<file path="src/rtl/wb_cmd_pkg.sv">
// -----------------------------------------------------------------------------
// wb_cmd_pkg
// Shared types for the multi-channel command-to-WISHBONE master.
//   rsp_status_t : completion status returned with every response
//   state_t      : master FSM states
//   clog2_min1   : index width helper that never returns zero (safe for N=1)
// -----------------------------------------------------------------------------
package wb_cmd_pkg;

    typedef enum logic [1:0] {
        RSP_OK      = 2'd0,
        RSP_ERR     = 2'd1,
        RSP_RTY     = 2'd2,
        RSP_TIMEOUT = 2'd3
    } rsp_status_t;

    typedef enum logic [1:0] {
        IDLE = 2'd0,
        TXN  = 2'd1,
        GAP  = 2'd2,
        DONE = 2'd3
    } state_t;

    function automatic int clog2_min1(input int n);
        return (n > 1) ? $clog2(n) : 1;
    endfunction

endpackage

</file>
<file path="src/rtl/wb_cmd_arb_master_rr_arbiter.sv">
// -----------------------------------------------------------------------------
// rr_arbiter
// Purely combinational round-robin picker: the first requester at or after the
// pointer wins, wrapping to the lowest index when nothing at/after it requests.
// Ports:
//   req_i   [N]   request vector
//   ptr_i   [IW]  index with highest priority this round
//   grant_o [N]   one-hot grant (zero when no request)
//   idx_o   [IW]  binary index of the grant
//   valid_o       any request present
// -----------------------------------------------------------------------------
module rr_arbiter
    import wb_cmd_pkg::*;
#(
    parameter  int N  = 2,
    localparam int IW = clog2_min1(N)
) (
    input  logic [N-1:0]  req_i,
    input  logic [IW-1:0] ptr_i,
    output logic [N-1:0]  grant_o,
    output logic [IW-1:0] idx_o,
    output logic          valid_o
);

    // First pass covers indices at/after the pointer, second pass is the wrap.
    always_comb begin
        grant_o = '0;
        idx_o   = '0;
        valid_o = 1'b0;
        for (int c = 0; c < N; c++) begin
            if (!valid_o && req_i[c] && (IW'(c) >= ptr_i)) begin
                valid_o    = 1'b1;
                grant_o[c] = 1'b1;
                idx_o      = IW'(c);
            end
        end
        for (int c = 0; c < N; c++) begin
            if (!valid_o && req_i[c]) begin
                valid_o    = 1'b1;
                grant_o[c] = 1'b1;
                idx_o      = IW'(c);
            end
        end
    end

endmodule

</file>
<file path="src/rtl/wb_cmd_arb_master.sv">
// -----------------------------------------------------------------------------
// wb_cmd_arb_master
// Round-robin arbitrates NUM_CH command streams onto one WISHBONE classic
// master port, one bus cycle per command, retrying on RTY up to MAX_RETRY
// times and returning data plus status to the requesting channel.
// Optional feature macro: WB_CMD_ARB_TIMEOUT_EN builds the TXN timeout counter
// (abort after TIMEOUT_CYCLES cycles without termination, status RSP_TIMEOUT).
// Ports:
//   wb_clk_i, wb_rst_n_i        clock, synchronous active-low reset
//   cmd_addr_i / cmd_data_i     per-channel {rnw, addr} and write data
//   cmd_valid_i / cmd_ack_o     per-channel request / one-cycle capture pulse
//   rsp_data_o / rsp_status_o   response payload, held until next response
//   rsp_valid_o                 one-hot one-cycle response pulse
//   busy_o                      FSM not idle
//   wb_*                        WISHBONE classic master signals
// -----------------------------------------------------------------------------
module wb_cmd_arb_master
    import wb_cmd_pkg::*;
#(
    parameter int NUM_CH         = 2,
    parameter int ADR_W          = 22,
    parameter int DAT_W          = 32,
    parameter int MAX_RETRY      = 3,
    parameter int TIMEOUT_CYCLES = 1024
) (
    input  logic                        wb_clk_i,
    input  logic                        wb_rst_n_i,
    input  logic [NUM_CH*(ADR_W+1)-1:0] cmd_addr_i,
    input  logic [NUM_CH*DAT_W-1:0]     cmd_data_i,
    input  logic [NUM_CH-1:0]           cmd_valid_i,
    output logic [NUM_CH-1:0]           cmd_ack_o,
    output logic [DAT_W-1:0]            rsp_data_o,
    output rsp_status_t                 rsp_status_o,
    output logic [NUM_CH-1:0]           rsp_valid_o,
    output logic                        busy_o,
    output logic                        wb_cyc_o,
    output logic                        wb_stb_o,
    output logic [ADR_W-1:0]            wb_adr_o,
    output logic [DAT_W-1:0]            wb_dat_o,
    output logic                        wb_we_o,
    output logic [DAT_W/8-1:0]          wb_sel_o,
    input  logic [DAT_W-1:0]            wb_dat_i,
    input  logic                        wb_ack_i,
    input  logic                        wb_err_i,
    input  logic                        wb_rty_i
);

    localparam int IW = clog2_min1(NUM_CH);
    localparam int RW = clog2_min1(MAX_RETRY + 1);

    state_t            state_q, state_d;
    logic [IW-1:0]     ptr_q, ptr_d;
    logic [IW-1:0]     grant_q, grant_d;
    logic [ADR_W-1:0]  adr_q, adr_d;
    logic [DAT_W-1:0]  dat_q, dat_d;
    logic              rnw_q, rnw_d;
    logic [RW-1:0]     retry_q, retry_d;
    rsp_status_t       status_q, status_d;
    logic [DAT_W-1:0]  rsp_data_q, rsp_data_d;
    logic [NUM_CH-1:0] cmd_ack_q, cmd_ack_d;

    logic [NUM_CH-1:0] arb_grant;
    logic [IW-1:0]     arb_idx;
    logic              arb_valid;
    logic [ADR_W:0]    sel_cmd;
    logic [DAT_W-1:0]  sel_data;
    logic              expired;

    rr_arbiter #(.N(NUM_CH)) u_arb (
        .req_i   (cmd_valid_i),
        .ptr_i   (ptr_q),
        .grant_o (arb_grant),
        .idx_o   (arb_idx),
        .valid_o (arb_valid)
    );

    // Mux the granted channel's command fields out of the flat input buses.
    always_comb begin
        sel_cmd  = '0;
        sel_data = '0;
        for (int c = 0; c < NUM_CH; c++) begin
            if (arb_grant[c]) begin
                sel_cmd  = cmd_addr_i[c*(ADR_W+1) +: (ADR_W+1)];
                sel_data = cmd_data_i[c*DAT_W +: DAT_W];
            end
        end
    end

`ifdef WB_CMD_ARB_TIMEOUT_EN
    localparam int TW = clog2_min1(TIMEOUT_CYCLES);
    logic [TW-1:0] tmo_q, tmo_d;

    // Counts cycles of the current strobe; cleared outside TXN so each
    // retry attempt gets a fresh budget, and rolls over on expiry.
    always_comb begin
        tmo_d = '0;
        if (state_q == TXN && !expired) begin
            tmo_d = tmo_q + 1'b1;
        end
    end

    always_ff @(posedge wb_clk_i) begin
        if (!wb_rst_n_i) begin
            tmo_q <= '0;
        end else begin
            tmo_q <= tmo_d;
        end
    end

    assign expired = (state_q == TXN) && (tmo_q == TW'(TIMEOUT_CYCLES - 1));
`else
    // Timeout logic not built: constant-false (TIMEOUT_CYCLES is always >= 2).
    assign expired = (TIMEOUT_CYCLES < 0);
`endif

    // Next-state logic. Termination priority inside TXN is err > ack > rty,
    // and a real termination on the expiry cycle beats the timeout.
    always_comb begin
        state_d    = state_q;
        ptr_d      = ptr_q;
        grant_d    = grant_q;
        adr_d      = adr_q;
        dat_d      = dat_q;
        rnw_d      = rnw_q;
        retry_d    = retry_q;
        status_d   = status_q;
        rsp_data_d = rsp_data_q;
        cmd_ack_d  = '0;
        case (state_q)
            IDLE: begin
                if (arb_valid) begin
                    state_d          = TXN;
                    grant_d          = arb_idx;
                    {rnw_d, adr_d}   = sel_cmd;
                    dat_d            = sel_data;
                    retry_d          = '0;
                    cmd_ack_d        = arb_grant;
                end
            end
            TXN: begin
                if (wb_err_i) begin
                    state_d  = DONE;
                    status_d = RSP_ERR;
                end else if (wb_ack_i) begin
                    state_d  = DONE;
                    status_d = RSP_OK;
                end else if (wb_rty_i) begin
                    if (int'(retry_q) < MAX_RETRY) begin
                        state_d = GAP;
                        retry_d = retry_q + 1'b1;
                    end else begin
                        state_d  = DONE;
                        status_d = RSP_RTY;
                    end
                end else if (expired) begin
                    state_d  = DONE;
                    status_d = RSP_TIMEOUT;
                end
                // Writes always echo their data; reads only update on ack.
                if (state_d == DONE) begin
                    if (!rnw_q) begin
                        rsp_data_d = dat_q;
                    end else if (!wb_err_i && wb_ack_i) begin
                        rsp_data_d = wb_dat_i;
                    end
                end
            end
            GAP: begin
                state_d = TXN;
            end
            DONE: begin
                state_d = IDLE;
                ptr_d   = (grant_q == IW'(NUM_CH - 1)) ? '0 : grant_q + 1'b1;
            end
            default: begin
                state_d = IDLE;
            end
        endcase
    end

    // State registers with synchronous active-low reset.
    always_ff @(posedge wb_clk_i) begin
        if (!wb_rst_n_i) begin
            state_q    <= IDLE;
            ptr_q      <= '0;
            grant_q    <= '0;
            adr_q      <= '0;
            dat_q      <= '0;
            rnw_q      <= 1'b0;
            retry_q    <= '0;
            status_q   <= RSP_OK;
            rsp_data_q <= '0;
            cmd_ack_q  <= '0;
        end else begin
            state_q    <= state_d;
            ptr_q      <= ptr_d;
            grant_q    <= grant_d;
            adr_q      <= adr_d;
            dat_q      <= dat_d;
            rnw_q      <= rnw_d;
            retry_q    <= retry_d;
            status_q   <= status_d;
            rsp_data_q <= rsp_data_d;
            cmd_ack_q  <= cmd_ack_d;
        end
    end

    assign wb_cyc_o     = (state_q == TXN);
    assign wb_stb_o     = (state_q == TXN);
    assign wb_we_o      = (state_q == TXN) && !rnw_q;
    assign wb_sel_o     = {(DAT_W/8){wb_we_o}};
    assign wb_adr_o     = adr_q;
    assign wb_dat_o     = dat_q;
    assign cmd_ack_o    = cmd_ack_q;
    assign rsp_valid_o  = (state_q == DONE) ? (NUM_CH'(1) << grant_q) : '0;
    assign rsp_data_o   = rsp_data_q;
    assign rsp_status_o = status_q;
    assign busy_o       = (state_q != IDLE);

endmodule
</file>
<file path="config.mk">
export PLATFORM = ihp-sg13g2
export DESIGN_NAME = wb_cmd_arb_master
export DESIGN_NICKNAME = d
export VERILOG_FILES = /design/src/rtl/wb_cmd_pkg.sv /design/src/rtl/wb_cmd_arb_master_rr_arbiter.sv /design/src/rtl/wb_cmd_arb_master.sv
export SDC_FILE = /design/constraint.sdc
export NUM_CORES = 1
export LEC_CHECK = 0
export BUFFER_PORTS_ARGS = -buffer_cell sg13g2_buf_2
export CORE_ASPECT_RATIO = 1.2
export CORE_MARGIN = 24
export CORE_UTILIZATION = 50
export DETAILED_ROUTE_END_ITERATION = 10
export PLACE_DENSITY = 0.84
export SLEW_MARGIN = 0
export SYNTH_ARGS = -nofsm -noshare
export SYNTH_HDL_FRONTEND = slang
export SYNTH_HIERARCHICAL = 1
export SYNTH_SLANG_ARGS = --single-unit
export TNS_END_PERCENT = 100
</file>
<file path="constraint.sdc">
create_clock -name wb_clk_i -period 2.99 [get_ports wb_clk_i]
set_clock_uncertainty 0.1 [all_clocks]
set_input_delay 0.4485 -clock wb_clk_i [delete_from_list [all_inputs] [get_ports wb_clk_i]]
set_output_delay 0.4485 -clock wb_clk_i [all_outputs]
set_load 0.005 [all_outputs]
</file>
Word level (Yosys, flattened, before mapping)
Cells that the tools add are included.

storage, ports and cells
  output and inout port bits = 100
  register bits after elaboration = 97
  logic and storage cells = 80
  input bits = 149

cells by class
  reductions and logical operators = 20
  equal/unequal tests = 11
  add/subtract/negate cells = 2
  shift-type cells = 1
  multiplexer cells = 34
  $lt $le $gt $ge = 2

operators with widths
  operator                                                                 count
  32-bit two-way mux                                                       4
  23-bit two-way mux                                                       2
  2-bit two-way mux                                                        15
  1-bit two-way mux                                                        11
  3-bit AND reduction                                                      3
  2-bit one-hot mux with 4 select lines                                    1
  2-bit == test, second input constant                                     3
  1-bit logical AND                                                        6
  2-bit by 1-bit inequality test with 1-bit output, second input constant  3
  2-bit inequality test, second input constant                             3
  6-bit AND reduction                                                      1
  1-bit zero test                                                          5
  2-bit one-hot mux with 2 select lines                                    1
  2-bit nonzero test                                                       2
  3-bit inequality test, second input constant                             1
  3-bit nonzero test                                                       1
  2-bit by 1-bit adder with 2-bit output, second input constant            1
  2-bit by 1-bit == test with 1-bit output, second input constant          1
  2-bit zero test                                                          1
  2-bit < comparator, second input constant                                1
  2-bit AND reduction                                                      1
  1-bit by 1-bit left shift with 2-bit output, first input constant        1
  1-bit adder, second input constant                                       1
  1-bit greater-or-equal comparator, first input constant                  1

Logic depth before layout (Yosys ltp)
Gate-level depths: netlist of run 1.

  depth in word-level cells = 14
  gate-level depth with buffers = 8
  depth with buffers taken out = 5

Modules after synthesis
The synthesis of run 1 kept the hierarchy.

by module, submodules not included
  module             cells an instance  seq. area each (um^2)  times used  area an instance (um^2)
  wb_cmd_arb_master  497                4751.9                 1           9061.1
  rr_arbiter         6                  0.0                    1           49.0

Worst setup path before layout of run 1
OpenSTA, ideal clock, no wires.

  path type = input to register
  start = in cmd_valid_i[0]
  end = reg rnw_q
  setup slack = 1.677 ns
  library setup time = 0.131 ns
  arrival = 1.082 ns
  cell stages on the path = 7
  path through = nand2b_1 and2_1 buf_1 buf_2 buf_1 a221oi_1 nor3_1

between the ends
  longest elaborated chain between the ends = 12
  elaborated cells between the ends (all ways) = 17
  classes of those cells = mux (9); reduce/logical (8)

ends and longest elaborated chain
  what                    RTL line                            source
  start, declared         wb_cmd_arb_master.sv:30             input logic [NUM_CH-1:0] cmd_valid_i,
  1-bit logical AND       wb_cmd_arb_master_rr_arbiter.sv:31  if (!valid_o && req_i[c] && (IW'(c) >= ptr_i)) begin
  1-bit two-way mux       wb_cmd_arb_master_rr_arbiter.sv:31
  1-bit zero test         wb_cmd_arb_master_rr_arbiter.sv:31
  1-bit logical AND       wb_cmd_arb_master_rr_arbiter.sv:31
  1-bit two-way mux       wb_cmd_arb_master_rr_arbiter.sv:31
  1-bit zero test         wb_cmd_arb_master_rr_arbiter.sv:38  if (!valid_o && req_i[c]) begin
  1-bit logical AND       wb_cmd_arb_master_rr_arbiter.sv:38
  1-bit two-way mux       wb_cmd_arb_master_rr_arbiter.sv:38
  1-bit zero test         wb_cmd_arb_master_rr_arbiter.sv:38
  1-bit logical AND       wb_cmd_arb_master_rr_arbiter.sv:38
  1-bit two-way mux (*)   wb_cmd_arb_master_rr_arbiter.sv:38
  net arb_grant[1]        wb_cmd_arb_master.sv:62             logic [NUM_CH-1:0] arb_grant;
  23-bit two-way mux (*)  wb_cmd_arb_master.sv:82             if (arb_grant[c]) begin
  end signal, assigned    wb_cmd_arb_master.sv:200            rnw_q <= rnw_d;
  end, declared           wb_cmd_arb_master.sv:56             logic rnw_q, rnw_d;

Mark *: on every way through the listed nets, which the timed path passes. The rest lies on a longest branch.
A chain may end at the register's enable or synchronous reset.

Worst setup path in the final report of run 1
  start = reg state_q[1]
  end = reg rsp_data_q[3], in the netlist rsp_data_o[3]

between the ends
  longest elaborated chain between the ends = 6
  elaborated cells between the ends (all ways) = 7
  classes of those cells = eq/ne (2); mux (4); reduce/logical (1)

ends and longest elaborated chain
  what                                      RTL line                  source
  start, declared                           wb_cmd_arb_master.sv:51   state_t state_q, state_d;
  start signal, assigned                    wb_cmd_arb_master.sv:195  state_q <= state_d;
  2-bit two-way mux                         wb_cmd_arb_master.sv:147  end else if (wb_rty_i) begin
  2-bit two-way mux                         wb_cmd_arb_master.sv:144  end else if (wb_ack_i) begin
  2-bit two-way mux                         wb_cmd_arb_master.sv:141  if (wb_err_i) begin
  2-bit two-way mux                         wb_cmd_arb_master.sv:129  case (state_q)
  2-bit == test                             wb_cmd_arb_master.sv:160  if (state_d == DONE) begin
  3-bit AND reduction (no source line) (*)  -
  end signal, assigned                      wb_cmd_arb_master.sv:203  rsp_data_q <= rsp_data_d;
  end, declared                             wb_cmd_arb_master.sv:59   logic [DAT_W-1:0] rsp_data_q, rsp_data_d;

Every way passes the cells marked *; elsewhere a longest branch is shown, timed or not. The select of a mux whose other input is x is not followed.

==> qor.log, run 1 <==
INFO  cts            clk_transition_reported_paths=30ps
INFO  yosys          synthesized_flop_and_latch_total=97
INFO  yosys          synth_comb_area_leader=simple AND/OR/NAND/NOR gates
INFO  die            core=17,700um^2
INFO  finish         proportion_of_layout_cells_with_a_drive_suffix_above_1=30.4%
INFO  sta            fin_setup_tns=0ps
INFO  status         run_status=complete, but fails checks
INFO  critical_path  critical_path.cell_chain=nand2b_2, nor2_2, buf_1, buf_1, buf_1, buf_1, nand4_1, o21ai_1
INFO  yosys          yosys.area.top_type_share=52.2%
INFO  critical_path  worst_path_most_repeated_cell=sg13g2_buf_1
INFO  grt            global_route_wire_length_before_repair=37.3mm
INFO  routing        detail_route.drc_violations=0
INFO  finish         syn2layout_area_growth=38.9%
INFO  yosys          synth-xor-area-share=0%
INFO  die            num_tap_cells=0
INFO  routing        first_pass_iters=5
INFO  cts            tritoncts_num_sinks=97
INFO  finish         fin_nets=1,023
INFO  pwr            leakage=395nW
INFO  sta            timing_hold_violations_final=0
INFO  sta            final_max_slew_viol_count=0
INFO  cts            number_of_buffers_added_by_the_clock_tree_synthesis_step=17
INFO  yosys          ys.warnings.count=4
INFO  critical_path  cp-end-kind=register
INFO  yosys          synth_compound_gate_area_share=13.1%
INFO  grt            grt_max_degree=17
INFO  pwr            power.ir.vdd_worst=3770uV
INFO  die            fp.dieArea=33,500um^2
INFO  sta            fin_crit=1720ps
INFO  grt            grt.overflow.total=0
INFO  yosys          synthDominantAreaCellType=sg13g2_dfrbpq_1
INFO  status         violated_checks=fanout limit
INFO  sta            finalSetupViolations=0
INFO  sta            max-slew-margin-rel=82.3%
INFO  grt            global_route.usage.total=10.2%
INFO  cts            cts_resized=0
INFO  die            io_pins=249
INFO  critical_path  slowest_stage_delay_on_critical_path=210ps
INFO  critical_path  critical_path_peak_fanout=8
INFO  yosys          synth.area.top_cells=sg13g2_dfrbpq_1 (52%), sg13g2_a221oi_1 (8.8%), sg13g2_mux2_1 (6.4%), sg13g2_nor3_1 (5.7%), sg13g2_nor2_1 (4.7%)
INFO  placed_design  io_buffer_count=248
INFO  die            die_y=196um
INFO  finish         commonest_non_fill_non_tap_cells_in_the_layout=sg13g2_buf_2 (248), sg13g2_dfrbpq_1 (97), sg13g2_tiehi (97)
INFO  critical_path  required=3050ps
INFO  finish         final_area=12,700um^2
INFO  yosys          synth.cell_area=9110um^2
INFO  die            std_cell_rows=38
INFO  sta            unrepaired_setup_endpoints_after_global_routing=no
INFO  sta            tightestPinTransition=445ps
INFO  yosys          netlist_instances=503
INFO  routing        average_routed_wire_per_standard_cell=29.3um
INFO  sta            final_worst_hold_slack=188ps
INFO  placed_design  place_area=11,800um^2
INFO  cts            clockRootBuffer=sg13g2_buf_8
INFO  finish         total_of_fill_cells_in_the_finished_design=841
INFO  critical_path  worst-endpoint-arrival=1780ps
INFO  cts            cts_hold_buffers=0
INFO  cts            cts_setup_buffers=0
INFO  placed_design  gpl.final_weighted_congestion=0.594
INFO  cts            htreeDepth=4
INFO  yosys          synth_cell_types=27
INFO  critical_path  critical_path_class=reg -> reg
INFO  critical_path  slowest_stage_cell_cp=sg13g2_dfrbpq_1
INFO  routing        postRouteWirelength=26.0mm
INFO  yosys          yosys.area_share.simple=19.8%
INFO  yosys          share_of_cell_area_taken_by_muxes_after_synthesis=6.37%
INFO  die            initial_core_util=51.6%
INFO  routing        drt-vias-per-instance=5.81
INFO  pwr            powerDensity=286nW/um^2
INFO  cts            tritoncts=done
INFO  sta            timing.final.crit_share=57.6%
INFO  job            timing.max_cap.violations=0
INFO  die            floorplan.die.width=171um
INFO  sta            drv_fanout=1
INFO  grt            grt_pass1_vias=5,075
INFO  yosys          synth.avg_cell_area=18.1um^2
INFO  yosys          yosysSeqAreaShare=52.2%
INFO  placed_design  post-place-ws=1090ps
INFO  min_path       min_path_type=reg -> reg
INFO  finish         diodes=0
INFO  finish         multi_input_comb_area=3590um^2
INFO  sta            maximum_clock_frequency=581MHz
INFO  critical_path  startpoint_type=register
INFO  finish         leading_cell_type_in_the_layout_fill_and_taps_excluded=sg13g2_buf_2
INFO  sta            setup_ws=1270ps
INFO  routing        route.vias.total=5,151
INFO  cts            worst_skew_pair.late_latency=300ps
INFO  grt            initial_antenna_violation_count=0
INFO  routing        drt-initial-drc-count=436
INFO  placed_design  detailedPlacementHpwl=22.1mm
INFO  cts            ctsLongestPathBuffers=2
INFO  routing        ant_nets=0
INFO  finish         final-seq-area=4750um^2
==> path summary, 6_finish.rpt <==
path	start	endpoint	slack (ps)	depth (start not counted)
worst min register to register	rsp_data_o[11]$_SDFFE_PN0P_	rsp_data_o[11]$_SDFFE_PN0P_	190	2
worst max-delay path	state_q[1]$_SDFFE_PN0P_	rsp_data_o[3]$_SDFFE_PN0P_	1270	8
worst min-delay path	rsp_data_o[11]$_SDFFE_PN0P_	rsp_data_o[11]$_SDFFE_PN0P_	190	2
worst max register to register	state_q[1]$_SDFFE_PN0P_	rsp_data_o[3]$_SDFFE_PN0P_	1270	8
==> cells by family after synthesis <==
| group | Yosys count |
|---|---|
| buffers and inverters | 66 |
| DFF | 97 |
| AOI/OAI and AO/OA | 99 |
| and+or+nand+nor | 208 |
| muxes | 32 |
| other | 1 |
==> registers in the layout, indices dropped and copies added (netlist names) <==
register      cells
rsp_status_o      2
rnw_q             1
wb_adr_o         22
retry_q           2
rsp_data_o       32
cmd_ack_o         2
wb_dat_o         32
grant_q           1
ptr_q             1
state_q           2
==> layout make-up <==
class                   instances  area share [%]
clock buffers                  17            5.92
clock inverters                15           0.645
inverters                       5           0.215
multi-input cells             339            28.3
flip-flops and latches         97            37.6
tie cells                      97            5.57
repair buffers                317            21.7
==> critical path: cells and delay by family (launching register included) <==
family / cells / cell delay (ps)
and+or+nand+nor: 3 / 490
AOI/OAI and AO/OA: 1 / 70
buffers and inverters: 4 / 700
DFF: 1 / 210
==> layer usage <==
layer   GRT usage, %  wire, um  vias to the layer above
Metal3          14.8     10500                      221
Metal5             0        25                        -
Metal2          26.4     13900                     2342
Metal1             -         -                     2584
Metal4         0.576      1560                        4
==> report_power, final <==
part	switching [mW]	internal (mW)	total [mW]
combinational	0.249	0.217	0.466
clock	0.398	0.815	1.21
sequential	0.0472	1.89	1.93
==> cells in the mapped netlist (all sizes together) <==
| cell type | instances |
|---|---|
| a21oi | 8 |
| a221oi | 55 |
| and2 | 3 |
| and3 | 3 |
| and4 | 1 |
| buf | 61 |
| dfrbpq | 97 |
| inv | 5 |
| mux2 | 32 |
| nand2 | 38 |
| nand2b | 5 |
| nand3 | 4 |
| nand3b | 1 |
| nand4 | 32 |
| nor2 | 61 |
| nor2b | 1 |
| nor3 | 58 |
| o21ai | 36 |
| or2 | 1 |
| tiehi | 1 |
==> metrics by stage <==
step           instances  utilization (%)  total power [mW]
6_report             887             71.7              3.61
5_1_grt              887             71.7              3.74
4_1_cts              887             71.7              3.63
3_5_place_dp         855             67.0              2.41
3_3_place_gp         855             67.0              2.39
2_1_floorplan        599                -              2.21
No activity file was read; power rests on OpenSTA's default activity.
==> run 2: changes to the inputs <==
--- a/config.mk
+++ b/config.mk
@@ -8,9 +8,9 @@
 export BUFFER_PORTS_ARGS = -buffer_cell sg13g2_buf_2
 export CORE_ASPECT_RATIO = 1.2
 export CORE_MARGIN = 24
-export CORE_UTILIZATION = 50
+export CORE_UTILIZATION = 44
 export DETAILED_ROUTE_END_ITERATION = 10
-export PLACE_DENSITY = 0.84
+export PLACE_DENSITY = 0.78
 export SLEW_MARGIN = 0
 export SYNTH_ARGS = -nofsm -noshare
 export SYNTH_HDL_FRONTEND = slang
==> constraint.sdc (replaced) <==
create_clock -name wb_clk_i -period 1.5 [get_ports wb_clk_i]
set_clock_uncertainty 0.1 [all_clocks]
set_input_delay 0.225 -clock wb_clk_i [delete_from_list [all_inputs] [get_ports wb_clk_i]]
set_output_delay 0.225 -clock wb_clk_i [all_outputs]
set_load 0.005 [all_outputs]
==> qor.log, run 2 (synthesis gave the netlist of run 1 again) <==
INFO  die            initial_core_util=44.9%
INFO  cts            number_of_buffers_added_by_the_clock_tree_synthesis_step=17
INFO  routing        first_pass_iters=5
INFO  routing        metal2_length=15.5mm
INFO  pwr            power.combinational.fraction=13.2%
INFO  sta            drv_fanout=1
INFO  cts            worst_skew_pair.late_latency=290ps
INFO  routing        metal3_wirelength=10.2mm
INFO  routing        postRouteWirelength=26.5mm
INFO  critical_path  slowest_stage_delay_on_critical_path=220ps
INFO  cts            ctsLongestPathBuffers=2
INFO  routing        route.vias.total=5,086
INFO  job            timing.max_cap.violations=0
INFO  routing        routed.top_layer=Metal4
INFO  grt            grt.overflow.total=0
INFO  pwr            power.ir.vdd_worst=6710uV
INFO  pwr            clock_network_fraction_of_design_power=33.5%
INFO  pwr            powerDensity=564nW/um^2
INFO  grt            global_route.usage.total=9.56%
INFO  cts            tritoncts=done
INFO  sta            timing_hold_violations_final=0
INFO  routing        wl_metal4=752um
INFO  finish         diodes=0
INFO  sta            fin_setup_tns=0ps
INFO  finish         fin_nets=1,044
INFO  critical_path  cpLargestDelayFamily=simple AND/OR/NAND/NOR gates
INFO  pwr            power_report.internal_total=5.84mW
INFO  cts            htreeDepth=4
INFO  sta            tightestPinTransition=233ps
INFO  critical_path  required=1170ps
INFO  critical_path  critical_path_class=reg -> out
INFO  die            io_pins=249
INFO  critical_path  critical_path.cell_chain=nand2b_2, nor2_1, buf_2
INFO  finish         leading_cell_type_in_the_layout_fill_and_taps_excluded=sg13g2_buf_2
INFO  placed_design  io_buffer_count=248
INFO  routing        drt-initial-drc-count=430
INFO  sta            max-slew-margin-rel=90.7%
INFO  finish         core_util_final=63.2%
INFO  status         run_status=complete, but fails checks
INFO  routing        drt-vias-per-instance=5.60
INFO  critical_path  worst-endpoint-arrival=970ps
INFO  critical_path  startpoint_type=register
INFO  pwr            seqPwrFrac=53.2%
INFO  min_path       min_path_type=in -> reg
INFO  critical_path  cp_bufs_invs=1
INFO  die            std_cell_rows=41
INFO  die            fp.dieArea=36,900um^2
INFO  sta            timing.final.crit_share=86.5%
INFO  pwr            swShare=19.3%
INFO  grt            grt_max_degree=17
INFO  routing        ant_nets=0
INFO  cts            clockRootBuffer=sg13g2_buf_8
INFO  die            num_tap_cells=0
INFO  sta            final_worst_hold_slack=43.8ps
INFO  cts            cts_resized=0
INFO  sta            fin_crit=1300ps
INFO  routing        detail_route.drc_violations=0
INFO  pwr            net-switching-power=1.39mW
INFO  die            floorplan.die.width=179um
INFO  cts            tritoncts_num_sinks=97
INFO  routing        average_routed_wire_per_standard_cell=29.1um
INFO  grt            global_route_wire_length_before_repair=38.8mm
INFO  cts            cts_hold_buffers=0
INFO  sta            final_max_slew_viol_count=0
INFO  cts            cts_setup_buffers=0
INFO  placed_design  gpl.final_weighted_congestion=0.597
INFO  grt            initial_antenna_violation_count=0
INFO  grt            grt_pass1_vias=5,269
INFO  pwr            leakage=549nW
INFO  critical_path  timing.critical_path.from=state_q[1]$_SDFFE_PN0P_
INFO  status         violated_checks=fanout limit
INFO  finish         syn2layout_area_growth=40.8%
INFO  critical_path  cp-end-kind=output port
INFO  sta            maximum_clock_frequency=771MHz
INFO  critical_path  critical_path_peak_fanout=5
INFO  critical_path  reg2reg_from=ptr_q$_SDFFE_PN0P_
INFO  placed_design  detailedPlacementHpwl=22.6mm
INFO  finish         commonest_non_fill_non_tap_cells_in_the_layout=sg13g2_buf_2 (264), sg13g2_dfrbpq_1 (97), sg13g2_tiehi (97)
INFO  sta            unrepaired_setup_endpoints_after_global_routing=no
INFO  die            die_y=206um
INFO  sta            finalSetupViolations=0
INFO  cts            clk_transition_reported_paths=30ps
INFO  critical_path  slowest_stage_cell_cp=sg13g2_dfrbpq_1
INFO  pwr            p_total=7.23mW
INFO  die            core=20,300um^2
INFO  finish         proportion_of_layout_cells_with_a_drive_suffix_above_1=31.5%
INFO  min_path       hold_path.startpoint=wb_rty_i
==> run 2: cell types whose count changed in the layout (fill, tap and decap cells not counted), sizes merged <==
cell and change:
buf +21
==> run 2: final cells by class <==
| class | instances | area [um^2] |
|---|---|---|
| Clock buffer | 17 | 749 |
| Sequential cell | 97 | 4750 |
| Inverter | 5 | 27.2 |
| Clock inverter | 15 | 81.6 |
| Multi-Input combinational cell | 339 | 3590 |
| Timing Repair Buffer | 338 | 2930 |
| Tie cell | 97 | 704 |
| Fill cell | 1056 | 7480 |
==> run 2: per-layer routing <==
metal	vias to the layer above	GRT usage (%)
Metal4	0	0.170
Metal3	152	13.2
Metal1	2625	-
Metal5	-	0
Metal2	2309	26.3
==> run 2: power by group through the flow <==
stage | clock network (mW) | logic (mW) | registers [mW]
after floorplan | 0 | 0.548 | 3.86
after global placement | 0 | 0.927 | 3.87
after detailed placement | 0 | 0.950 | 3.88
after CTS | 2.47 | 0.954 | 3.85
after global routing | 2.56 | 1.06 | 3.87
final | 2.43 | 0.956 | 3.85
==> run 2: per-stage QoR <==
step | worst slack [ps] | cell area, um^2 | cells
after global placement | 195 | 12000 | 876
after detailed placement | 163 | 12000 | 876
after global routing | 91.7 | 12800 | 908
final | 202 | 12800 | 908
after floorplan | 410 | 9810 | 599
after CTS | 189 | 12800 | 908
==> run 2: worst register-to-register path, delay by kind of cell (launching register included) <==
kind,cells,stage delay (ps)
simple gates,4,390
buf+inv,2,330
flops,1,190
compound gates,1,140
==> run 2: path summary, 6_finish.rpt <==
kind,endpoint,slack [ps],cells past startpoint
worst max-delay path,wb_sel_o[1],200,3
worst min-delay path,rsp_status_o[1]$_SDFFE_PN0P_,40,3
worst max register to register,wb_dat_o[12]$_SDFFE_PN0P_,220,7
worst min register to register,rsp_status_o[1]$_SDFFE_PN0P_,190,2
==> run 3: changes to the inputs <==
--- a/config.mk
+++ b/config.mk
@@ -10,6 +10,7 @@
 export CORE_MARGIN = 24
 export CORE_UTILIZATION = 44
 export DETAILED_ROUTE_END_ITERATION = 10
+export MAX_ROUTING_LAYER = Metal4
 export PLACE_DENSITY = 0.78
 export SLEW_MARGIN = 0
 export SYNTH_ARGS = -nofsm -noshare
==> qor.log, run 3 (synthesis gave the netlist of run 1 again) <==
INFO  status         run_status=complete, but fails checks
INFO  status         violated_checks=fanout limit
INFO  grt            grt_pass1_vias=5,301
INFO  placed_design  dp.cells=876
INFO  routing        metal3_wirelength=10.2mm
INFO  placed_design  io_buffer_count=248
INFO  routing        postRouteWirelength=26.5mm
INFO  pwr            clock_network_fraction_of_design_power=33.6%
INFO  sta            tightestPinTransition=238ps
INFO  die            num_tap_cells=0
INFO  placed_design  gpl.final_weighted_congestion=0.748
INFO  min_path       min_path_type=in -> reg
INFO  routing        drt-vias-per-instance=5.65
INFO  placed_design  place_area=12,000um^2
INFO  critical_path  worst-endpoint-arrival=970ps
INFO  critical_path  required=1170ps
INFO  critical_path  startpoint_type=register
INFO  routing        ant_nets=0
INFO  sta            fin_setup_tns=0ps
INFO  pwr            power_report.internal_total=5.84mW
INFO  routing        first_pass_iters=4
INFO  routing        drt-initial-drc-count=430
INFO  finish         multi_input_comb_area=3590um^2
INFO  cts            cts_setup_buffers=0
INFO  cts            htreeDepth=4
INFO  die            die_y=206um
INFO  pwr            swShare=19.3%
INFO  finish         fin_nets=1,044
INFO  routing        route.vias.total=5,133
INFO  cts            number_of_buffers_added_by_the_clock_tree_synthesis_step=17
INFO  cts            cts_hold_buffers=0
INFO  routing        metal2_length=15.5mm
INFO  sta            max-slew-margin-rel=90.5%
INFO  grt            grt_max_degree=17
INFO  sta            fin_crit=1300ps
INFO  cts            ctsLongestPathBuffers=2
INFO  grt            global_route.usage.total=13.2%
INFO  finish         total_of_fill_cells_in_the_finished_design=1,056
INFO  die            fp.dieArea=36,900um^2
INFO  grt            initial_antenna_violation_count=0
INFO  routing        average_routed_wire_per_standard_cell=29.2um
INFO  cts            cts_resized=0
INFO  die            core=20,300um^2
INFO  pwr            powerDensity=564nW/um^2
INFO  cts            clockRootBuffer=sg13g2_buf_8
INFO  die            std_cell_rows=41
INFO  pwr            net-switching-power=1.40mW
INFO  routing        detail_route.drc_violations=0
INFO  cts            tritoncts_num_sinks=97
INFO  critical_path  cp-end-kind=output port
INFO  die            initial_core_util=44.9%
INFO  finish         leading_cell_type_in_the_layout_fill_and_taps_excluded=sg13g2_buf_2
INFO  placed_design  post-place-ws=163ps
INFO  finish         final_area=12,800um^2
INFO  die            floorplan.die.width=179um
INFO  sta            maximum_clock_frequency=770MHz
INFO  finish         proportion_of_layout_cells_with_a_drive_suffix_above_1=31.5%
INFO  sta            setup_ws=201ps
INFO  pwr            power.combinational.fraction=13.3%
INFO  cts            tritoncts=done
INFO  finish         final-seq-area=4750um^2
INFO  sta            drv_fanout=1
INFO  routing        wl_metal4=816um
INFO  sta            unrepaired_setup_endpoints_after_global_routing=no
INFO  die            io_pins=249
INFO  finish         post_layout_nonfiller_instances=908
INFO  cts            clk_transition_reported_paths=30ps
INFO  job            timing.max_cap.violations=0
INFO  sta            final_worst_hold_slack=42.2ps
INFO  placed_design  detailedPlacementHpwl=22.6mm
INFO  sta            timing.final.crit_share=86.6%
INFO  sta            timing_hold_violations_final=0
INFO  grt            grt.overflow.total=0
INFO  sta            finalSetupViolations=0
INFO  pwr            seqPwrFrac=53.2%
INFO  finish         diodes=0
INFO  finish         syn2layout_area_growth=40.8%
INFO  critical_path  critical_path_peak_fanout=5
INFO  finish         commonest_non_fill_non_tap_cells_in_the_layout=sg13g2_buf_2 (264), sg13g2_dfrbpq_1 (97), sg13g2_tiehi (97)
INFO  cts            worst_skew_pair.late_latency=290ps
INFO  critical_path  critical_path_class=reg -> out
INFO  grt            global_route_wire_length_before_repair=39.0mm
INFO  sta            final_max_slew_viol_count=0
INFO  pwr            power.ir.vdd_worst=6720uV
INFO  pwr            leakage=549nW
-- run 3: final timing paths --
check	from	end	slack, ps	depth (start not counted)
worst min register to register	rsp_status_o[1]$_SDFFE_PN0P_	rsp_status_o[1]$_SDFFE_PN0P_	190	2
worst max-delay path	state_q[1]$_SDFFE_PN0P_	wb_sel_o[1]	200	3
worst min-delay path	wb_rty_i	rsp_status_o[1]$_SDFFE_PN0P_	40	3
worst max register to register	retry_q[0]$_SDFFE_PN0P_	rsp_data_o[28]$_SDFFE_PN0P_	210	6
-- run 3: final cells by class --
class                      count  area share, %
multi-input combinational    339           27.9
clock buffer                  17           5.84
inverter                       5          0.212
clock inverter                15          0.636
sequential                    97           37.0
tie                           97           5.49
timing repair buffer         338           22.9
-- run 3: metal layers --
layer	share of wire, %	vias to the layer above	global-route usage [%]
Metal2	58	2353	26.3
Metal3	38	155	13.2
Metal5	0	-	-
Metal1	-	2625	-
Metal4	3.1	0	0.158
-- run 3: power groups by stage --
stage	combinational, mW	clock [mW]	sequential (mW)
floorplan	0.548	0	3.86
global placement	0.927	0	3.87
detailed placement	0.950	0	3.88
CTS	0.954	2.47	3.85
global route	1.06	2.56	3.87
finish	0.959	2.43	3.85
-- run 3: worst max-delay path, cell delays in order (launching register included) --
cell	delay, ps
sg13g2_dfrbpq_1	210
sg13g2_nand2b_2	160
sg13g2_nor2_1	170
sg13g2_buf_2	130
-- run 3: per-stage QoR --
| step | power (mW) | utilization, % |
|---|---|---|
| after global placement | 4.80 | 59.1 |
| after floorplan | 4.41 | - |
| final | 7.24 | 63.2 |
| after CTS | 7.28 | 63.2 |
| after global routing | 7.49 | 63.2 |
| after detailed placement | 4.83 | 59.1 |
